Note: the PDK is modified. The flow below ran on ASAP7 with modified .lib files, in which the cells' delays, pin capacitances and power were randomly rescaled. The results are therefore not those of the original ASAP7. The other PDK files (.lef, .gds, wire RC) are unchanged.

==> config.mk <==
export PLATFORM = asap7
export DESIGN_NAME = reg_transfer_ctrl
export DESIGN_NICKNAME = d
export VERILOG_FILES = /design/src/rtl/reg_transfer_ctrl.sv
export SDC_FILE = /design/constraint.sdc
export NUM_CORES = 1
export LEC_CHECK = 0
export ABC_AREA = 1
export BUFFER_PORTS_ARGS = -buffer_cell BUFx3_ASAP7_75t_R
export CAP_MARGIN = 15
export CORE_MARGIN = 1.5
export CORE_UTILIZATION = 43
export CORNER = WC
export DETAILED_ROUTE_END_ITERATION = 8
export GPL_TIMING_DRIVEN = 0
export PLACE_DENSITY = 0.67
export SYNTH_ARGS = -nofsm -noshare
export SYNTH_HDL_FRONTEND = slang
export SYNTH_SLANG_ARGS = --single-unit
export WC_NLDM_LIB_FILES = /design/modified/asap7sc7p5t_AO_RVT_SS_nldm_211120.lib /design/modified/asap7sc7p5t_INVBUF_RVT_SS_nldm_220122.lib /design/modified/asap7sc7p5t_OA_RVT_SS_nldm_211120.lib /design/modified/asap7sc7p5t_SIMPLE_RVT_SS_nldm_211120.lib /design/modified/asap7sc7p5t_SEQ_RVT_SS_nldm_220123.lib
==> constraint.sdc <==
# times in ps, capacitances in fF
create_clock -name Clock -period 290 [get_ports Clock]
set_input_delay 58 -clock Clock [delete_from_list [all_inputs] [get_ports Clock]]
set_output_delay 58 -clock Clock [all_outputs]
set_load 1 [all_outputs]
==> src/rtl/reg_transfer_ctrl.sv <==
// reg_transfer_ctrl: sequences register-file bus enables for MOVE and SWAP transfers
module reg_transfer_ctrl #(
    parameter int N    = 3,
    parameter int SELW = 2
) (
    input  logic            Clock,
    input  logic            Resetn,
    input  logic            w,
    input  logic            mode,
    input  logic [SELW-1:0] src,
    input  logic [SELW-1:0] dst,
    output logic [N-1:0]    Rin,
    output logic [N-1:0]    Rout,
    output logic            Tin,
    output logic            Tout,
    output logic            Done,
    output logic            Busy,
    output logic            Err
);
    typedef enum logic [2:0] {IDLE, S1, S2, S3, MV, NOP, ERR} state_t;
    localparam logic [N-1:0] ONE = 1;
    state_t          state_q, state_d;
    logic            mode_q, mode_d;
    logic [SELW-1:0] src_q, src_d, dst_q, dst_d;
    logic [N-1:0]    src_oh, dst_oh;
    assign src_oh = ONE << src_q;
    assign dst_oh = ONE << dst_q;
    // state and operand registers, cleared asynchronously
    always_ff @(posedge Clock or negedge Resetn) begin
        if (!Resetn) begin
            state_q <= IDLE;
            mode_q  <= 1'b0;
            src_q   <= '0;
            dst_q   <= '0;
        end else begin
            state_q <= state_d;
            mode_q  <= mode_d;
            src_q   <= src_d;
            dst_q   <= dst_d;
        end
    end
    // request acceptance in IDLE with range/alias/mode priority, then fixed sequencing
    always_comb begin
        state_d = state_q;
        mode_d  = mode_q;
        src_d   = src_q;
        dst_d   = dst_q;
        case (state_q)
            IDLE: if (w) begin
                mode_d  = mode;
                src_d   = src;
                dst_d   = dst;
                state_d = (32'(src) >= N || 32'(dst) >= N) ? ERR :
                          (src == dst) ? NOP : mode ? S1 : MV;
            end
            S1:      state_d = S2;
            S2:      state_d = S3;
            default: state_d = IDLE;
        endcase
    end
    // Moore output decode; swap phases are qualified by the latched mode
    always_comb begin
        Busy = state_q != IDLE;
        Done = state_q inside {MV, S3, NOP, ERR};
        Err  = state_q == ERR;
        Tin  = state_q == S1 && mode_q;
        Tout = state_q == S3 && mode_q;
        Rout = (state_q == MV || Tin) ? src_oh : (state_q == S2 && mode_q) ? dst_oh : '0;
        Rin  = (state_q == MV || Tout) ? dst_oh : (state_q == S2 && mode_q) ? src_oh : '0;
    end
endmodule

==> asap7_excerpts/config.mk <==
# From asap7/config.mk (excerpt)
# The design's config.mk overrides what is set with ?=.
export DONT_USE_CELLS          = *x1p*_ASAP7* *xp*_ASAP7*
export DONT_USE_CELLS          += SDF* ICG*
export IO_PLACER_H             ?= M4
export IO_PLACER_V             ?= M5
export PLACE_DENSITY ?= 0.60
export MIN_ROUTING_LAYER       ?= M2
export MIN_CLK_ROUTING_LAYER   ?= M4
export MAX_ROUTING_LAYER       ?= M7
==> asap7_excerpts/tech.lef <==
# From asap7/lef/asap7_tech_1x_201209.lef (excerpt)
LAYER M2
  TYPE ROUTING ;
  DIRECTION HORIZONTAL ;
  WIDTH 0.018 ;
  PITCH 0.045 0.036 ;
END M2
LAYER M3
  TYPE ROUTING ;
  DIRECTION VERTICAL ;
  PITCH 0.036 ;
  WIDTH 0.018 ;
END M3
LAYER M4
  TYPE ROUTING ;
  DIRECTION HORIZONTAL ;
  PITCH 0.048 ;
  WIDTH 0.024 ;
END M4
LAYER M5
  TYPE ROUTING ;
  DIRECTION VERTICAL ;
  PITCH 0.048 ;
  WIDTH 0.024 ;
END M5
LAYER M6
  TYPE ROUTING ;
  DIRECTION HORIZONTAL ;
  PITCH 0.064 ;
  WIDTH 0.032 ;
END M6
LAYER M7
  TYPE ROUTING ;
  DIRECTION VERTICAL ;
  PITCH 0.064 ;
  WIDTH 0.032 ;
  TYPE ROUTING ;
  DIRECTION VERTICAL ;
END M7
# From asap7/lef/asap7sc7p5t_28_R_1x_220121a.lef (excerpt)
SITE asap7sc7p5t
  CLASS CORE ;
  SIZE 0.054 BY 0.270 ;
END asap7sc7p5t
==> asap7_excerpts/setRC.tcl <==
# From asap7/setRC.tcl (excerpt)
# Resistance in kohm and capacitance in fF, per um of wire. Final timing uses extracted values instead.
set_layer_rc -layer M2 -resistance 4.62311E-02 -capacitance 1.84542E-01
set_layer_rc -layer M3 -resistance 3.63251E-02 -capacitance 1.53955E-01
set_layer_rc -layer M4 -resistance 2.03083E-02 -capacitance 1.89434E-01
set_layer_rc -layer M5 -resistance 1.93005E-02 -capacitance 1.71593E-01
set_layer_rc -layer M6 -resistance 1.18619E-02 -capacitance 1.76146E-01
set_layer_rc -layer M7 -resistance 1.25311E-02 -capacitance 1.47030E-01
set_wire_rc -signal -resistance 3.23151E-02 -capacitance 1.73323E-01
set_wire_rc -clock -resistance 5.13971E-02 -capacitance 1.44549E-01
==> asap7_excerpts/modified/cells.lib <==
/* modified .lib: these are not the original PDK's values */
/* Excerpt of the modified library that the flow read. It holds, for a selection of cell families,
   the type with the most total area after synthesis of run 1. Some cells of the worst setup path
   after layout of run 1 are included. Delay tables are given for some arcs of that path, cut to the
   rows and columns near its slews and loads. The other tables are samples, cut to their first index
   points. All files have the units and conditions of the first. Other cells, attributes and tables
   are omitted. */
/* /design/modified/asap7sc7p5t_AO_RVT_SS_nldm_211120.lib (modified) */
library (asap7sc7p5t_AO_RVT_SS_nldm_211120) {
  delay_model : table_lookup;
  capacitive_load_unit (1,ff);
  leakage_power_unit : "1pW";
  time_unit : "1ps";
  voltage_unit : "1V";
  nom_voltage : 0.63;
  lu_table_template (delay_template_7x7_x1) {
    variable_1 : input_net_transition;
    variable_2 : total_output_net_capacitance;
  }
  cell (AO21x1_ASAP7_75t_R) {
    area : 0.08748;
    leakage_power () {
      value : 1005.21;
    }
    pin (Y) {
      direction : output;
      function : "(A1 * A2) + (B)";
      timing () {
        related_pin : "A1";
        timing_sense : positive_unate;
        timing_type : combinational;
        cell_rise (delay_template_7x7_x1) {
          index_1 ("5, 10");
          index_2 ("0.72, 1.44, 2.88");
          values ( \
            "21.8321, 26.4778, 35.037", \
            "22.9493, 27.5977, 36.1557" \
          );
        }
      }
    }
    pin (A1) {
      direction : input;
      capacitance : 0.39617;
      rise_capacitance : 0.39617;
      fall_capacitance : 0.390436;
    }
    pin (A2) {
      direction : input;
      capacitance : 0.406754;
      rise_capacitance : 0.406571;
      fall_capacitance : 0.406754;
    }
    pin (B) {
      direction : input;
      capacitance : 0.407439;
      rise_capacitance : 0.404513;
      fall_capacitance : 0.407439;
    }
  }
}
/* /design/modified/asap7sc7p5t_INVBUF_RVT_SS_nldm_220122.lib (modified) */
library (asap7sc7p5t_INVBUF_RVT_SS_nldm_211120) {
  lu_table_template (delay_template_7x7_x1) {
    variable_1 : input_net_transition;
    variable_2 : total_output_net_capacitance;
  }
  power_lut_template (power_template_7x7_x1) {
    variable_1 : input_transition_time;
    variable_2 : total_output_net_capacitance;
  }
  cell (BUFx3_ASAP7_75t_R) {
    area : 0.08748;
    leakage_power () {
      value : 1244.69;
    }
    pin (Y) {
      direction : output;
      function : "A";
      timing () {
        related_pin : "A";
        timing_sense : positive_unate;
        timing_type : combinational;
        cell_rise (delay_template_7x7_x1) {
          index_1 ("10, 20");
          index_2 ("1.44, 2.88");
          values ( \
            "22.2156, 25.7865", \
            "25.7859, 29.3332" \
          );
        }
        cell_fall (delay_template_7x7_x1) {
          index_1 ("40, 80, 160");
          index_2 ("1.44, 2.88");
          values ( \
            "35.1872, 38.3831", \
            "45.2522, 48.7546", \
            "58.4526, 62.2468" \
          );
        }
      }
    }
    pin (A) {
      direction : input;
      capacitance : 0.687617;
      rise_capacitance : 0.687558;
      fall_capacitance : 0.687617;
    }
  }
  cell (INVx1_ASAP7_75t_R) {
    area : 0.04374;
    leakage_power () {
      value : 572.798;
    }
    pin (Y) {
      direction : output;
      function : "!A";
      timing () {
        related_pin : "A";
        timing_sense : negative_unate;
        timing_type : combinational;
        cell_rise (delay_template_7x7_x1) {
          index_1 ("10, 20");
          index_2 ("0.72, 1.44, 2.88");
          values ( \
            "9.3644, 13.1401, 20.5529", \
            "12.168, 16.023, 23.4525" \
          );
        }
      }
      internal_power () {
        related_pin : "A";
        rise_power (power_template_7x7_x1) {
          index_1 ("5, 10");
          index_2 ("0.72, 1.44");
          values ( \
            "0.131353, 0.133381", \
            "0.127599, 0.130489" \
          );
        }
      }
    }
    pin (A) {
      direction : input;
      capacitance : 0.596129;
      rise_capacitance : 0.596129;
      fall_capacitance : 0.595455;
    }
  }
}
/* /design/modified/asap7sc7p5t_OA_RVT_SS_nldm_211120.lib (modified) */
library (asap7sc7p5t_OA_RVT_SS_nldm_211120) {
  lu_table_template (delay_template_7x7_x1) {
    variable_1 : input_net_transition;
    variable_2 : total_output_net_capacitance;
  }
  cell (OAI21x1_ASAP7_75t_R) {
    area : 0.11664;
    leakage_power () {
      value : 782.776;
    }
    pin (Y) {
      direction : output;
      function : "(!A1 * !A2) + (!B)";
      timing () {
        related_pin : "A1";
        timing_sense : negative_unate;
        timing_type : combinational;
        cell_rise (delay_template_7x7_x1) {
          index_1 ("5, 10");
          index_2 ("0.72, 1.44, 2.88");
          values ( \
            "12.543, 16.4243, 24.0676", \
            "13.714, 17.5768, 25.2751" \
          );
        }
      }
    }
    pin (A1) {
      direction : input;
      capacitance : 0.904851;
      rise_capacitance : 0.904851;
      fall_capacitance : 0.896262;
    }
    pin (A2) {
      direction : input;
      capacitance : 0.769443;
      rise_capacitance : 0.769443;
      fall_capacitance : 0.767799;
    }
    pin (B) {
      direction : input;
      capacitance : 1.02745;
      rise_capacitance : 1.02664;
      fall_capacitance : 1.02745;
    }
  }
}
/* /design/modified/asap7sc7p5t_SIMPLE_RVT_SS_nldm_211120.lib (modified) */
library (asap7sc7p5t_SIMPLE_RVT_SS_nldm_211120) {
  lu_table_template (delay_template_7x7_x1) {
    variable_1 : input_net_transition;
    variable_2 : total_output_net_capacitance;
  }
  power_lut_template (power_template_7x7_x1) {
    variable_1 : input_transition_time;
    variable_2 : total_output_net_capacitance;
  }
  cell (AND3x1_ASAP7_75t_R) {
    area : 0.08748;
    leakage_power () {
      value : 1161.01;
    }
    pin (Y) {
      direction : output;
      function : "(A * B * C)";
      internal_power () {
        related_pin : "C";
        rise_power (power_template_7x7_x1) {
          index_1 ("5, 10, 20");
          index_2 ("0.72, 1.44, 2.88");
          values ( \
            "0.0823864, 0.0854479, 0.0885959", \
            "0.0804203, 0.0834138, 0.0865585", \
            "0.0776815, 0.0804854, 0.0835627" \
          );
        }
      }
    }
    pin (A) {
      direction : input;
      capacitance : 0.455394;
      rise_capacitance : 0.454048;
      fall_capacitance : 0.455394;
    }
    pin (B) {
      direction : input;
      capacitance : 0.42424;
      rise_capacitance : 0.42424;
      fall_capacitance : 0.416647;
    }
    pin (C) {
      direction : input;
      capacitance : 0.423585;
      rise_capacitance : 0.423585;
      fall_capacitance : 0.414524;
    }
  }
  cell (AND3x4_ASAP7_75t_R) {
    area : 0.20412;
    pin (Y) {
      direction : output;
      function : "(A * B * C)";
      timing () {
        related_pin : "C";
        timing_sense : positive_unate;
        timing_type : combinational;
        cell_fall (delay_template_7x7_x1) {
          index_1 ("10, 20, 40");
          index_2 ("5.76, 11.52");
          values ( \
            "28.0034, 33.0656", \
            "29.9768, 35.0744", \
            "34.3341, 39.429" \
          );
        }
      }
    }
    pin (A) {
      direction : input;
      capacitance : 0.77161;
      rise_capacitance : 0.771224;
      fall_capacitance : 0.77161;
    }
    pin (B) {
      direction : input;
      capacitance : 0.736741;
      rise_capacitance : 0.736741;
      fall_capacitance : 0.709439;
    }
    pin (C) {
      direction : input;
      capacitance : 0.763186;
      rise_capacitance : 0.763186;
      fall_capacitance : 0.734171;
    }
  }
  cell (NAND2x1_ASAP7_75t_R) {
    area : 0.08748;
    leakage_power () {
      value : 458.955;
    }
    pin (Y) {
      direction : output;
      function : "(!A) + (!B)";
      timing () {
        related_pin : "A";
        timing_sense : negative_unate;
        timing_type : combinational;
        cell_rise (delay_template_7x7_x1) {
          index_1 ("5, 10");
          index_2 ("0.72, 1.44");
          values ( \
            "9.66157, 12.7251", \
            "10.7228, 13.8127" \
          );
        }
      }
    }
    pin (A) {
      direction : input;
      capacitance : 0.897152;
      rise_capacitance : 0.897152;
      fall_capacitance : 0.865647;
    }
    pin (B) {
      direction : input;
      capacitance : 0.896711;
      rise_capacitance : 0.896621;
      fall_capacitance : 0.896711;
    }
  }
  cell (NOR2x1_ASAP7_75t_R) {
    area : 0.08748;
    leakage_power () {
      value : 703.316;
    }
    pin (Y) {
      direction : output;
      function : "(!A * !B)";
      timing () {
        related_pin : "A";
        timing_sense : negative_unate;
        timing_type : combinational;
        cell_rise (delay_template_7x7_x1) {
          index_1 ("5, 10");
          index_2 ("0.72, 1.44, 2.88");
          values ( \
            "10.0402, 13.3883, 20.0113", \
            "11.2153, 14.5882, 21.2385" \
          );
        }
      }
    }
    pin (A) {
      direction : input;
      capacitance : 0.968411;
      rise_capacitance : 0.940485;
      fall_capacitance : 0.968411;
    }
    pin (B) {
      direction : input;
      capacitance : 0.984324;
      rise_capacitance : 0.984324;
      fall_capacitance : 0.982549;
    }
  }
  cell (TIEHIx1_ASAP7_75t_R) {
    area : 0.04374;
    leakage_power () {
      value : 0.778679;
    }
    pin (H) {
      direction : output;
      function : "1";
    }
  }
  cell (XOR2x2_ASAP7_75t_R) {
    area : 0.16038;
    leakage_power () {
      value : 2304.07;
    }
    pin (Y) {
      direction : output;
      function : "(A * !B) + (!A * B)";
      timing () {
        related_pin : "A";
        timing_sense : positive_unate;
        timing_type : combinational;
        when : "!B";
        cell_rise (delay_template_7x7_x1) {
          index_1 ("5, 10");
          index_2 ("1.44, 2.88");
          values ( \
            "20.0859, 23.7985", \
            "20.9716, 24.6762" \
          );
        }
      }
    }
    pin (A) {
      direction : input;
      capacitance : 0.804892;
      rise_capacitance : 0.744332;
      fall_capacitance : 0.804892;
    }
    pin (B) {
      direction : input;
      capacitance : 0.856098;
      rise_capacitance : 0.856098;
      fall_capacitance : 0.848494;
    }
  }
}
/* /design/modified/asap7sc7p5t_SEQ_RVT_SS_nldm_220123.lib (modified) */
library (asap7sc7p5t_SEQ_RVT_SS_nldm_220123) {
  lu_table_template (delay_template_7x7) {
    variable_1 : input_net_transition;
    variable_2 : total_output_net_capacitance;
  }
  power_lut_template (passive_power_template_7x1) {
    variable_1 : input_transition_time;
  }
  cell (DFFASRHQNx1_ASAP7_75t_R) {
    area : 0.37908;
    leakage_power () {
      value : 1601.76;
    }
    pin (QN) {
      direction : output;
      function : "IQN";
      timing () {
        related_pin : "CLK";
        timing_sense : non_unate;
        timing_type : rising_edge;
        cell_fall (delay_template_7x7) {
          index_1 ("20, 40");
          index_2 ("2.88, 5.76, 11.52");
          values ( \
            "63.4711, 75.3872, 94.3428", \
            "67.4813, 79.3892, 98.3651" \
          );
        }
      }
    }
    pin (CLK) {
      direction : input;
      capacitance : 0.460021;
      rise_capacitance : 0.460021;
      fall_capacitance : 0.4594;
      internal_power () {
        when : "(!D * !RESETN * !SETN * !QN)";
        rise_power (passive_power_template_7x1) {
          index_1 ("5, 10");
          values ( \
            "0.17406, 0.172771" \
          );
        }
      }
    }
    pin (D) {
      direction : input;
      capacitance : 0.55948;
      rise_capacitance : 0.55948;
      fall_capacitance : 0.552995;
    }
    pin (RESETN) {
      direction : input;
      capacitance : 0.746267;
      rise_capacitance : 0.746267;
      fall_capacitance : 0.74313;
    }
    pin (SETN) {
      direction : input;
      capacitance : 1.08799;
      rise_capacitance : 1.08799;
      fall_capacitance : 1.08745;
    }
    ff (IQN,IQNN) {
      clear : "!SETN";
      clocked_on : "CLK";
      next_state : "!D";
      preset : "!RESETN";
    }
  }
}
The following results are with the modified .lib, not the original.
-- Use of the excerpt's cells after synthesis of run 1
- instances and area (cell type ; number ; area (µm²)):
    DFFASRHQNx1 ; 8 ; 3.033
    AND3x1 ; 11 ; 0.962
    INVx1 ; 19 ; 0.831
    OAI21x1 ; 7 ; 0.816
    NAND2x1 ; 9 ; 0.787
    BUFx3 ; 6 ; 0.525
    XOR2x2 ; 3 ; 0.481
    AO21x1 ; 5 ; 0.437
    NOR2x1 ; 5 ; 0.437
    TIEHIx1 ; 1 ; 0.044
    other types (8) ; 17 ; 1.895
    all cells ; 91 ; 10.250

-- Cell delays on the worst setup path of the routed design of run 1
Loads are pin plus wire capacitance. Wire resistance can move a delay away from a plain table lookup.
- path kind: register to output
- clock arrival at the launching flip-flop: 52.6 ps
- arc by arc (cell type ; arc ; transitions ; input wire delay (ps) ; input slew (ps) ; load capacitance (fF) ; arc delay (ps)):
    DFFASRHQNx1 ; CLK->QN ; rise->fall ; 0.0 ; 21.4 ; 3.95 ; 68.0
    BUFx3 ; A->Y ; fall->fall ; 0.2 ; 42.2 ; 1.77 ; 36.4
    AND3x4 ; C->Y ; fall->fall ; 0.3 ; 13.7 ; 6.36 ; 28.9
    INVx1 ; A->Y ; fall->rise ; 0.9 ; 16.7 ; 0.75 ; 11.4
    BUFx3 ; A->Y ; rise->rise ; 0.0 ; 13.0 ; 1.19 ; 22.6
- data arrival time: 221.4 ps
- data required time: 232.0 ps
- path slack: 10.6 ps

The following results are with the modified .lib, not the original.
==> impl_metrics.csv, run 1 <==
group,metric,value,unit
clocking,clock-sinks,8,
sta,fmax,3.58,GHz
run,max_cap_viol_count,0,
worst_setup_path,path_max_fanout,8,
global_routing,grt_pass1_vias,700,
power_and_ir_drop,p_comb_share,70.8,%
die,initial_utilization,45.9,%
die,top_level_ports,19,
clocking,htree_levels,1,
routing,num_vias,728,
sta,rsz0062_at_grt,"false",
cells_and_area,fin_util,61.8,%
place,hpwlAfterDp,152,um
min_path,hold_path_class,"in2async",
global_routing,grt_max_degree,9,
sta,skew,3.48,ps
routing,routed_wl,170,um
yosys,yosys_warnings,1,
yosys,synth_comb_area_leader,"simple AND/OR/NAND/NOR gates",
worst_setup_path,arrival,221,ps
cells_and_area,insertedDiodeCount,0,
clocking,cts_buffer_depth,2,
sta,setup_tns,0,ps
yosys,synthCells,91,
worst_setup_path,crit_path_start_kind,"flop",
sta,min_period,279,ps
clocking,root_buffer,"BUFx2",
sta,setup_viol,0,
power_and_ir_drop,intPower,0.134,mW
yosys,synth_xor_area_share,4.69,%
cells_and_area,drive_above_1_share,42.7,%
place,io_buffers,18,
die,die_w,7.88,um
yosys,synth_compound_area_share,14.8,%
sta,post-route-period-util,96.4,%
global_routing,grt_usage,3.71,%
routing,first_pass_iters,2,
routing,drt-wirelength-per-cell,1.08,um
place,globalplace.congestion,0.492,
die,fp.coreArea,22.3,um^2
status,status,"finished, final reports clean",
sta,relSlewSlack,84.3,%
power_and_ir_drop,power,0.214,mW
yosys,ys_types,18,
routing,drc,0,
yosys,avgSynthCellArea,0.113,um^2
clocking,cts_tree,"done",
global_routing,grt_pass1_wl,288,um
cells_and_area,syn_to_final_growth,34.6,%
sta,worst_slew_pin_slew,50.2,ps
power_and_ir_drop,leakagePower,85.8,nW
clocking,cts.clk_slew.worst_paths,21,ps
routing,drt_iter0_markers,5,
power_and_ir_drop,peakVddDrop,5.64,mV
power_and_ir_drop,clock_power_share,8.7,%
sta,hold_viol,0,
yosys,ys_seq_area_share,29.6,%
cells_and_area,fillers,153,
cells_and_area,nNetsFinal,134,
die,die_h,7.88,um
routing,ant_nets,0,
yosys,synth_seq_cells,8,
yosys,synth_simple_gate_area_share,33.7,%
power_and_ir_drop,p_per_area,15500,nW/um^2
sta,finalMaxSlewViolations,0,
power_and_ir_drop,p_switching,0.0801,mW
yosys,synth_area,10.3,um^2
worst_setup_path,worstPathCellList,"BUFx3, AND3x4, INVx1, BUFx3",
global_routing,overflow,0,
worst_setup_path,crit_slowest_cell,"DFFASRHQNx1",
yosys,synth_fa_ha_area_share,0,%
power_and_ir_drop,p_seq_share,20.6,%
routing,vias_per_cell,4.61,
worst_setup_path,end_kind,"output pin",
worst_setup_path,cp_common_cell,"BUFx3",
worst_setup_path,crit_required,232,ps
clocking,cts_made_buffers,3,
worst_setup_path,slowest_delay,68,ps
power_and_ir_drop,p_sw_share,37.4,%
clocking,clk_latency,53,ps
worst_setup_path,path_class,"reg2out",
die,fp-row-count,17,
die,die_area,62.1,um^2
[critical path, delay by kind of cell, from the launching register on]
family,cells,cell delay (ps)
buffers and inverters,3,70
DFF,1,68
and+or+nand+nor,1,29
[cells in the final DEF, fill, tap and decap left out]
master and instances:
AND3x4 1, AOI21x1 1, NAND3x1 2, AND3x1 8
INVx2 1, TIEHIx1 8, XOR2x2 3, OAI21x1 7
BUFx3 25, AO21x1 5, NAND2x2 1, NOR2x1 4
AOI22x1 1, DFFASRHQNx1 8, AND3x2 3, AND2x2 8
NAND2x1 9, INVx1 18, BUFx2 10, NOR2x2 1
[Yosys cell counts, drive strengths merged]
| library cell | count | area (um^2) |
|---|---|---|
| AOI22 | 1 | 0.146 |
| INV | 19 | 0.831 |
| NAND2 | 10 | 0.933 |
| OAI21 | 7 | 0.816 |
| AND2 | 8 | 0.700 |
| AND3 | 12 | 1.06 |
| NAND3 | 2 | 0.321 |
| BUF | 9 | 0.889 |
| AO21 | 5 | 0.437 |
| XOR2 | 3 | 0.481 |
| AOI21 | 1 | 0.117 |
| NOR2 | 5 | 0.437 |
| TIEHI | 1 | 0.0437 |
| DFFASRHQN | 8 | 3.03 |
[sequential cells by signal, summed over array words and instances (netlist names)]
signal	count
mode_q	1
src_q	2
dst_q	2
state_q	3
[logic make-up after synthesis]
| family | after synthesis |
|---|---|
| compound gates | 14 |
| buf+inv | 28 |
| simple gates | 37 |
| flops | 8 |
| other cells | 1 |
| xor+xnor | 3 |
[path summary, 6_finish.rpt]
path | cells past startpoint | to | from | slack (ps)
worst max-delay path | 4 | Busy | state_q[0] | 11
worst min-delay path | 1 | state_q[0] | Resetn | 12
worst max register to register | 5 | dst_q[1] | state_q[0] | 72
worst min register to register | 3 | state_q[1] | state_q[1] | 95
max in group asynchronous | 1 | dst_q[1] | Resetn | 265
min in group Clock | 3 | state_q[2] | mode | 38
[timing repair]
item / CTS / global route
gates resized for setup: 3 / 4
pin swaps: 0 / 2
setup endpoints to repair: 6 / 7
hold buffers: 0 / 0
setup buffers: 5 / 4
[area by class of cell]
type / count / area [um^2] / share of cell area, %
inverters: 19 / 0.846 / 6.13
multi-input cells: 54 / 5.66 / 41.0
repair buffers: 27 / 2.26 / 16.4
well taps: 34 / 0.991 / 7.19
clock buffers: 3 / 0.219 / 1.59
plain buffers: 5 / 0.437 / 3.17
flip-flops and latches: 8 / 3.03 / 22.0
tie cells: 8 / 0.350 / 2.54
[routing by layer]
| metal | wire length, um | global-route usage [%] |
|---|---|---|
| M6 | 0 | 0 |
| M3 | 81 | 7.34 |
| M7 | 0 | 0 |
| M5 | 10 | 2.80 |
| M2 | 62 | 7.00 |
| M4 | 15 | 1.10 |
[through the flow]
step	hold WS [ps]	instance area, um^2	setup WS [ps]	cells
after global routing	9.45	13.8	0.560	158
final	12.1	13.8	10.6	158
after floorplan	41.6	10.6	62.9	98
after global placement	67.8	13.1	32.0	150
after detailed placement	68.1	13.1	30.0	150
after CTS	11.7	13.4	0.0503	154
[power by group through the flow]
stage	clock (mW)	combinational, mW	sequential, mW
final	0.0185	0.152	0.0441
after global routing	0.0202	0.160	0.0453
after CTS	0.0188	0.143	0.0442
after detailed placement	0	0.146	0.0447
after global placement	0	0.144	0.0442
after floorplan	0	0.114	0.0433
Note: power is estimated with default switching activity, not from simulation.
==> run 2, diff against run 1 <==
Settings changed: PLACE_DENSITY 0.67 to 0.7.
Clock period 290 ps to 235 ps, I/O delays scaled along.
The following results are with the modified .lib, not the original.
==> run 2 against run 1 <==
- the run now ends with setup timing unresolved
- core utilization up 1.6 points
- worst hold slack worse by 11 ps
- combinational power rose by 30%
- sequential power rose by 22%
- first-iteration DRC count grew 100%
- clock skew rose by 0.11 ps
- via count grew 4.3%
- global-route usage is 0.050 points higher
- final area rose by 2.6%
- setup slack lost 52 ps
- die area unchanged
- power rose by 28%
- critical path type unchanged
==> impl_metrics.csv, run 2 (synthesis results as in run 1) <==
group,metric,value,unit
global_routing,grt_usage,3.76,%
power_and_ir_drop,p_per_area,19300,nW/um^2
clocking,cts_buffer_depth,2,
global_routing,use_m4,1.03,%
cells_and_area,insertedDiodeCount,0,
place,hpwlAfterDp,143,um
cells_and_area,regMostFlops,"state_q",
die,die_h,7.88,um
routing,vias_per_cell,4.80,
cells_and_area,syn_to_final_growth,38.1,%
routing,routed_wl,166,um
clocking,cts_tree,"done",
routing,num_vias,759,
sta,setup_viol,9,
clocking,clk_latency,52,ps
clocking,htree_levels,1,
status,violations,"setup timing",
global_routing,grt_max_degree,9,
status,status,"finished, violations left",
sta,worst_slew_pin_slew,55.4,ps
clocking,cts.clk_slew.worst_paths,22,ps
sta,fmax,3.61,GHz
place,globalplace.congestion,0.484,
routing,first_pass_iters,2,
sta,worst_slack,-41.7,ps
worst_setup_path,end_kind,"output pin",
routing,drc,0,
global_routing,overflow,0,
global_routing,grt_pass1_vias,763,
worst_setup_path,arrival,230,ps
cells_and_area,final_cell_mix,"BUFx3 (23), INVx1 (18), AND3x1 (9), NAND2x1 (9)",
clocking,cts_made_buffers,3,
die,top_level_ports,19,
place,dpl_cell_area,13.1,um^2
global_routing,grt_pass1_wl,298,um
global_routing,top_usage_layer,"M3",
sta,finalMaxSlewViolations,0,
sta,min_period,277,ps
cells_and_area,top_regs,"state_q x3, dst_q x2, src_q x2",
power_and_ir_drop,power,0.274,mW
sta,rsz0062_at_grt,"true",
global_routing,grt_util_m3,7.76,%
routing,dr_wl_m3,79,um
worst_setup_path,path_max_fanout,4,
place,io_buffers,18,
cells_and_area,largest_register_ffs,3,
die,fp-row-count,17,
worst_setup_path,slowest_delay,64,ps
die,die_w,7.88,um
place,post-place-ws,-14.6,ps
worst_setup_path,cp_common_cell,"BUFx3",
clocking,hold_buffers,0,
cells_and_area,stdcell_count,158,
sta,skew,3.59,ps
run,max_cap_viol_count,0,
die,fp.coreArea,22.3,um^2
cells_and_area,nNetsFinal,134,
routing,m2Wirelength,67,um
routing,wl_m4,12,um
worst_setup_path,crit_slowest_cell,"DFFASRHQNx1",
place,dp_cells,150,
clocking,root_buffer,"BUFx2",
die,die_area,62.1,um^2
cells_and_area,fin_area,14.2,um^2
min_path,hold_path_class,"in2async",
worst_setup_path,worstPathCellList,"BUFx3, AND3x4, NOR2x2, OAI21x1, BUFx3",
routing,ant_nets,0,
clocking,clock-sinks,8,
cells_and_area,fin_util,63.5,%
sta,hold_viol,0,
global_routing,grtUsagem2,7.15,%
routing,drt_iter0_markers,10,
cells_and_area,drive_above_1_share,42.7,%
worst_setup_path,path_class,"reg2out",
power_and_ir_drop,leakagePower,93.5,nW
worst_setup_path,crit_path_start_kind,"flop",
cells_and_area,final_common_cell,"BUFx3",
sta,post-route-period-util,118,%
worst_setup_path,crit_required,188,ps
power_and_ir_drop,peakVddDrop,8.01,mV
routing,drt-wirelength-per-cell,1.05,um
die,initial_utilization,45.9,%
sta,relSlewSlack,82.7,%
## run 2: layout make-up
| type | count | area, um^2 |
|---|---|---|
| fillers | 148 | 8.15 |
| flip-flops and latches | 8 | 3.03 |
| well taps | 34 | 0.991 |
| clock buffers | 3 | 0.219 |
| repair buffers | 27 | 2.52 |
| inverters | 19 | 0.846 |
| tie cells | 8 | 0.350 |
| multi-input cells | 54 | 5.76 |
| plain buffers | 5 | 0.437 |
## run 2: metrics by stage
| step | hold WS (ps) | setup TNS (ps) |
|---|---|---|
| after floorplan | 30.6 | 0 |
| after global placement | 56.8 | -68.7 |
| after detailed placement | 57.2 | -85.0 |
| after CTS | 1.36 | -336 |
| after global routing | 0.289 | -426 |
| final | 1.55 | -346 |
## run 2: critical path, delay by kind of cell (launching register included)
kind	cells	cell delay, ps
flip-flops	1	64
buffers and inverters	2	61
AND/OR/NAND/NOR	2	39
AO/OA/AOI/OAI	1	12
## run 2: path summary, 6_finish.rpt
kind | from | end | cells past startpoint | slack, ps
worst min-delay path | Resetn | state_q[0] | 1 | 2
worst max-delay path | state_q[1] | Rin[2] | 5 | -42
max in group asynchronous | Resetn | dst_q[0] | 1 | 221
min in group Clock | mode | state_q[2] | 3 | 28
worst max register to register | state_q[0] | dst_q[1] | 5 | 13
worst min register to register | state_q[2] | state_q[1] | 3 | 84
## run 2: repair_timing
action                                  4_1_cts  5_1_grt
setup buffers                                 6        3
gates resized for setup                      10        3
endpoints found under the setup margin       11       11
pin swaps                                     4        2
## run 2: routing by layer
layer	vias to the layer above	part of all wire [%]
M7	-	0
M6	0	0
M5	0	4.2
M4	9	7.2
M3	26	48
M2	393	40
M1	331	-
## run 2: report_power, final
part	internal (mW)	switching (mW)	total, mW
Sequential	0.0423	0.0118	0.0540
Combinational	0.116	0.0802	0.197
Clock	0.0129	0.0100	0.0229
Total	0.171	0.102	0.274
==> run 3, diff against run 2 <==
Settings changed: RECOVER_POWER set to 25.
The following results are with the modified .lib, not the original.
==> run 3 against run 2 <==
- the run still ends with setup timing unresolved
- die area stayed put
- setup slack is the same
- non-clock buffer count stayed put
- via count did not move
- clock skew did not move
- worst hold slack better by 5.8 ps
- core utilization fell by 0.065 points
- critical path type unchanged
- sequential power about the same
- final cell count unchanged
- final area decreased by 0.10%
- routed wire length did not move
- register-to-register slack about the same
==> impl_metrics.csv, run 3 (synthesis results as in run 1) <==
group,metric,value,unit
status,status,"finished, violations left",
status,violations,"setup timing",
cells_and_area,final_cell_mix,"BUFx3 (22), INVx1 (18), AND3x1 (9), NAND2x1 (9), BUFx2 (9)",
cells_and_area,drive_above_1_share,42.7,%
routing,drt-wirelength-per-cell,1.05,um
worst_setup_path,crit_slowest_cell,"DFFASRHQNx1",
place,dp_cells,150,
worst_setup_path,slowest_delay,64,ps
clocking,cts.clk_slew.worst_paths,22,ps
clocking,cts_buffer_depth,2,
die,fp.coreArea,22.3,um^2
sta,hold_viol,0,
routing,first_pass_iters,2,
die,die_h,7.88,um
global_routing,grt_pass1_vias,763,
cells_and_area,top_regs,"state_q x3, dst_q x2, src_q x2",
power_and_ir_drop,power,0.273,mW
worst_setup_path,reg2reg_from,"state_q[0]",
sta,min_period,277,ps
cells_and_area,syn_to_final_growth,38.0,%
sta,whs,7.31,ps
cells_and_area,fin_util,63.4,%
cells_and_area,largest_register_ffs,3,
sta,worst_slack,-41.7,ps
cells_and_area,final_common_cell,"BUFx3",
global_routing,grt_pass1_wl,298,um
sta,fmax,3.61,GHz
sta,skew,3.59,ps
routing,drc,0,
global_routing,overflow,0,
die,die_w,7.88,um
min_path,hold_path_class,"in2async",
die,die_area,62.1,um^2
sta,setup_viol,9,
power_and_ir_drop,leakagePower,93.3,nW
sta,rsz0062_at_grt,"true",
worst_setup_path,cp_top_family,"flip-flops",
run,max_cap_viol_count,0,
sta,worst_slew_pin_slew,55.4,ps
worst_setup_path,startpoint,"state_q[1]",
clocking,hold_buffers,0,
worst_setup_path,path_class,"reg2out",
cells_and_area,stdcell_count,158,
routing,vias_per_cell,4.80,
routing,ant_nets,0,
die,fp-row-count,17,
cells_and_area,insertedDiodeCount,0,
worst_setup_path,crit_path_start_kind,"flop",
place,hpwlAfterDp,143,um
sta,setup_tns,-346,ps
worst_setup_path,end_kind,"output pin",
clocking,root_buffer,"BUFx2",
worst_setup_path,cp_common_cell,"BUFx3",
cells_and_area,regMostFlops,"state_q",
worst_setup_path,path_max_fanout,4,
routing,num_vias,759,
die,top_level_ports,19,
clocking,cts_made_buffers,3,
power_and_ir_drop,peakVddDrop,8.01,mV
sta,post-route-period-util,118,%
global_routing,grt_usage,3.76,%
worst_setup_path,worst-path-buf-inv,2,
clocking,cts_tree,"done",
clocking,htree_levels,1,
sta,relSlewSlack,82.7,%
cells_and_area,nNetsFinal,134,
power_and_ir_drop,p_per_area,19300,nW/um^2
worst_setup_path,crit_required,188,ps
worst_setup_path,worstPathCellList,"BUFx3, AND3x4, NOR2x2, OAI21x1, BUFx3",
clocking,clock-sinks,8,
routing,drt_iter0_markers,10,
routing,routed_wl,166,um
place,io_buffers,18,
global_routing,grt_max_degree,9,
die,initial_utilization,45.9,%
clocking,clk_latency,52,ps
worst_setup_path,arrival,230,ps
place,globalplace.congestion,0.484,
sta,finalMaxSlewViolations,0,
==> run 3: cell count changes in the layout (fill, tap and decap cells not counted) <==
cell,before,now
BUFx2,8,9
BUFx3,23,22
==> run 3: metal layers <==
| metal | share of wire [%] | vias to the layer above | global-route usage (%) | wire length, um |
|---|---|---|---|---|
| M7 | 0 | - | 0 | 0 |
| M6 | 0 | 0 | 0 | 0 |
| M5 | 4.2 | 0 | 2.45 | 7 |
| M4 | 7.2 | 9 | 1.03 | 12 |
| M3 | 48 | 26 | 7.76 | 79 |
| M2 | 40 | 393 | 7.15 | 67 |
| M1 | - | 331 | - | - |
==> run 3: stage by stage <==
| stage | setup WS (ps) | area (um^2) |
|---|---|---|
| final | -41.7 | 14.1 |
| after global routing | -50.8 | 14.1 |
| after detailed placement | -14.6 | 13.1 |
| after floorplan | 18.9 | 10.6 |
| after global placement | -11.8 | 13.1 |
| after CTS | -42.4 | 13.9 |
==> run 3: report_power, final <==
group	internal [mW]	switching [mW]
sequential	0.0423	0.0118
combinational	0.116	0.0802
clock	0.0129	0.0100
==> run 3: layout make-up <==
| type | count | area [um^2] |
|---|---|---|
| Clock buffer | 3 | 0.219 |
| Timing Repair Buffer | 27 | 2.51 |
| Inverter | 19 | 0.846 |
| Fill cell | 147 | 8.16 |
| Buffer | 5 | 0.437 |
| Tie cell | 8 | 0.350 |
| Tap cell | 34 | 0.991 |
| Sequential cell | 8 | 3.03 |
| Multi-Input combinational cell | 54 | 5.76 |
==> run 3: path summary, 6_finish.rpt <==
check	end	slack (ps)	cells past startpoint
max	Rin[2]	-42	5
max reg2reg	dst_q[1]	13	5
min reg2reg	state_q[1]	84	3
max in group asynchronous	dst_q[0]	214	1
min in group Clock	state_q[2]	28	3
min	state_q[0]	7	1
==> run 3: what timing repair did <==
action | 4_1_cts | 5_1_grt
endpoints found under the setup margin | 11 | 11
setup buffers | 6 | 3
resized for setup | 10 | 3
pin swaps | 4 | 2
cloned | 0 | 0
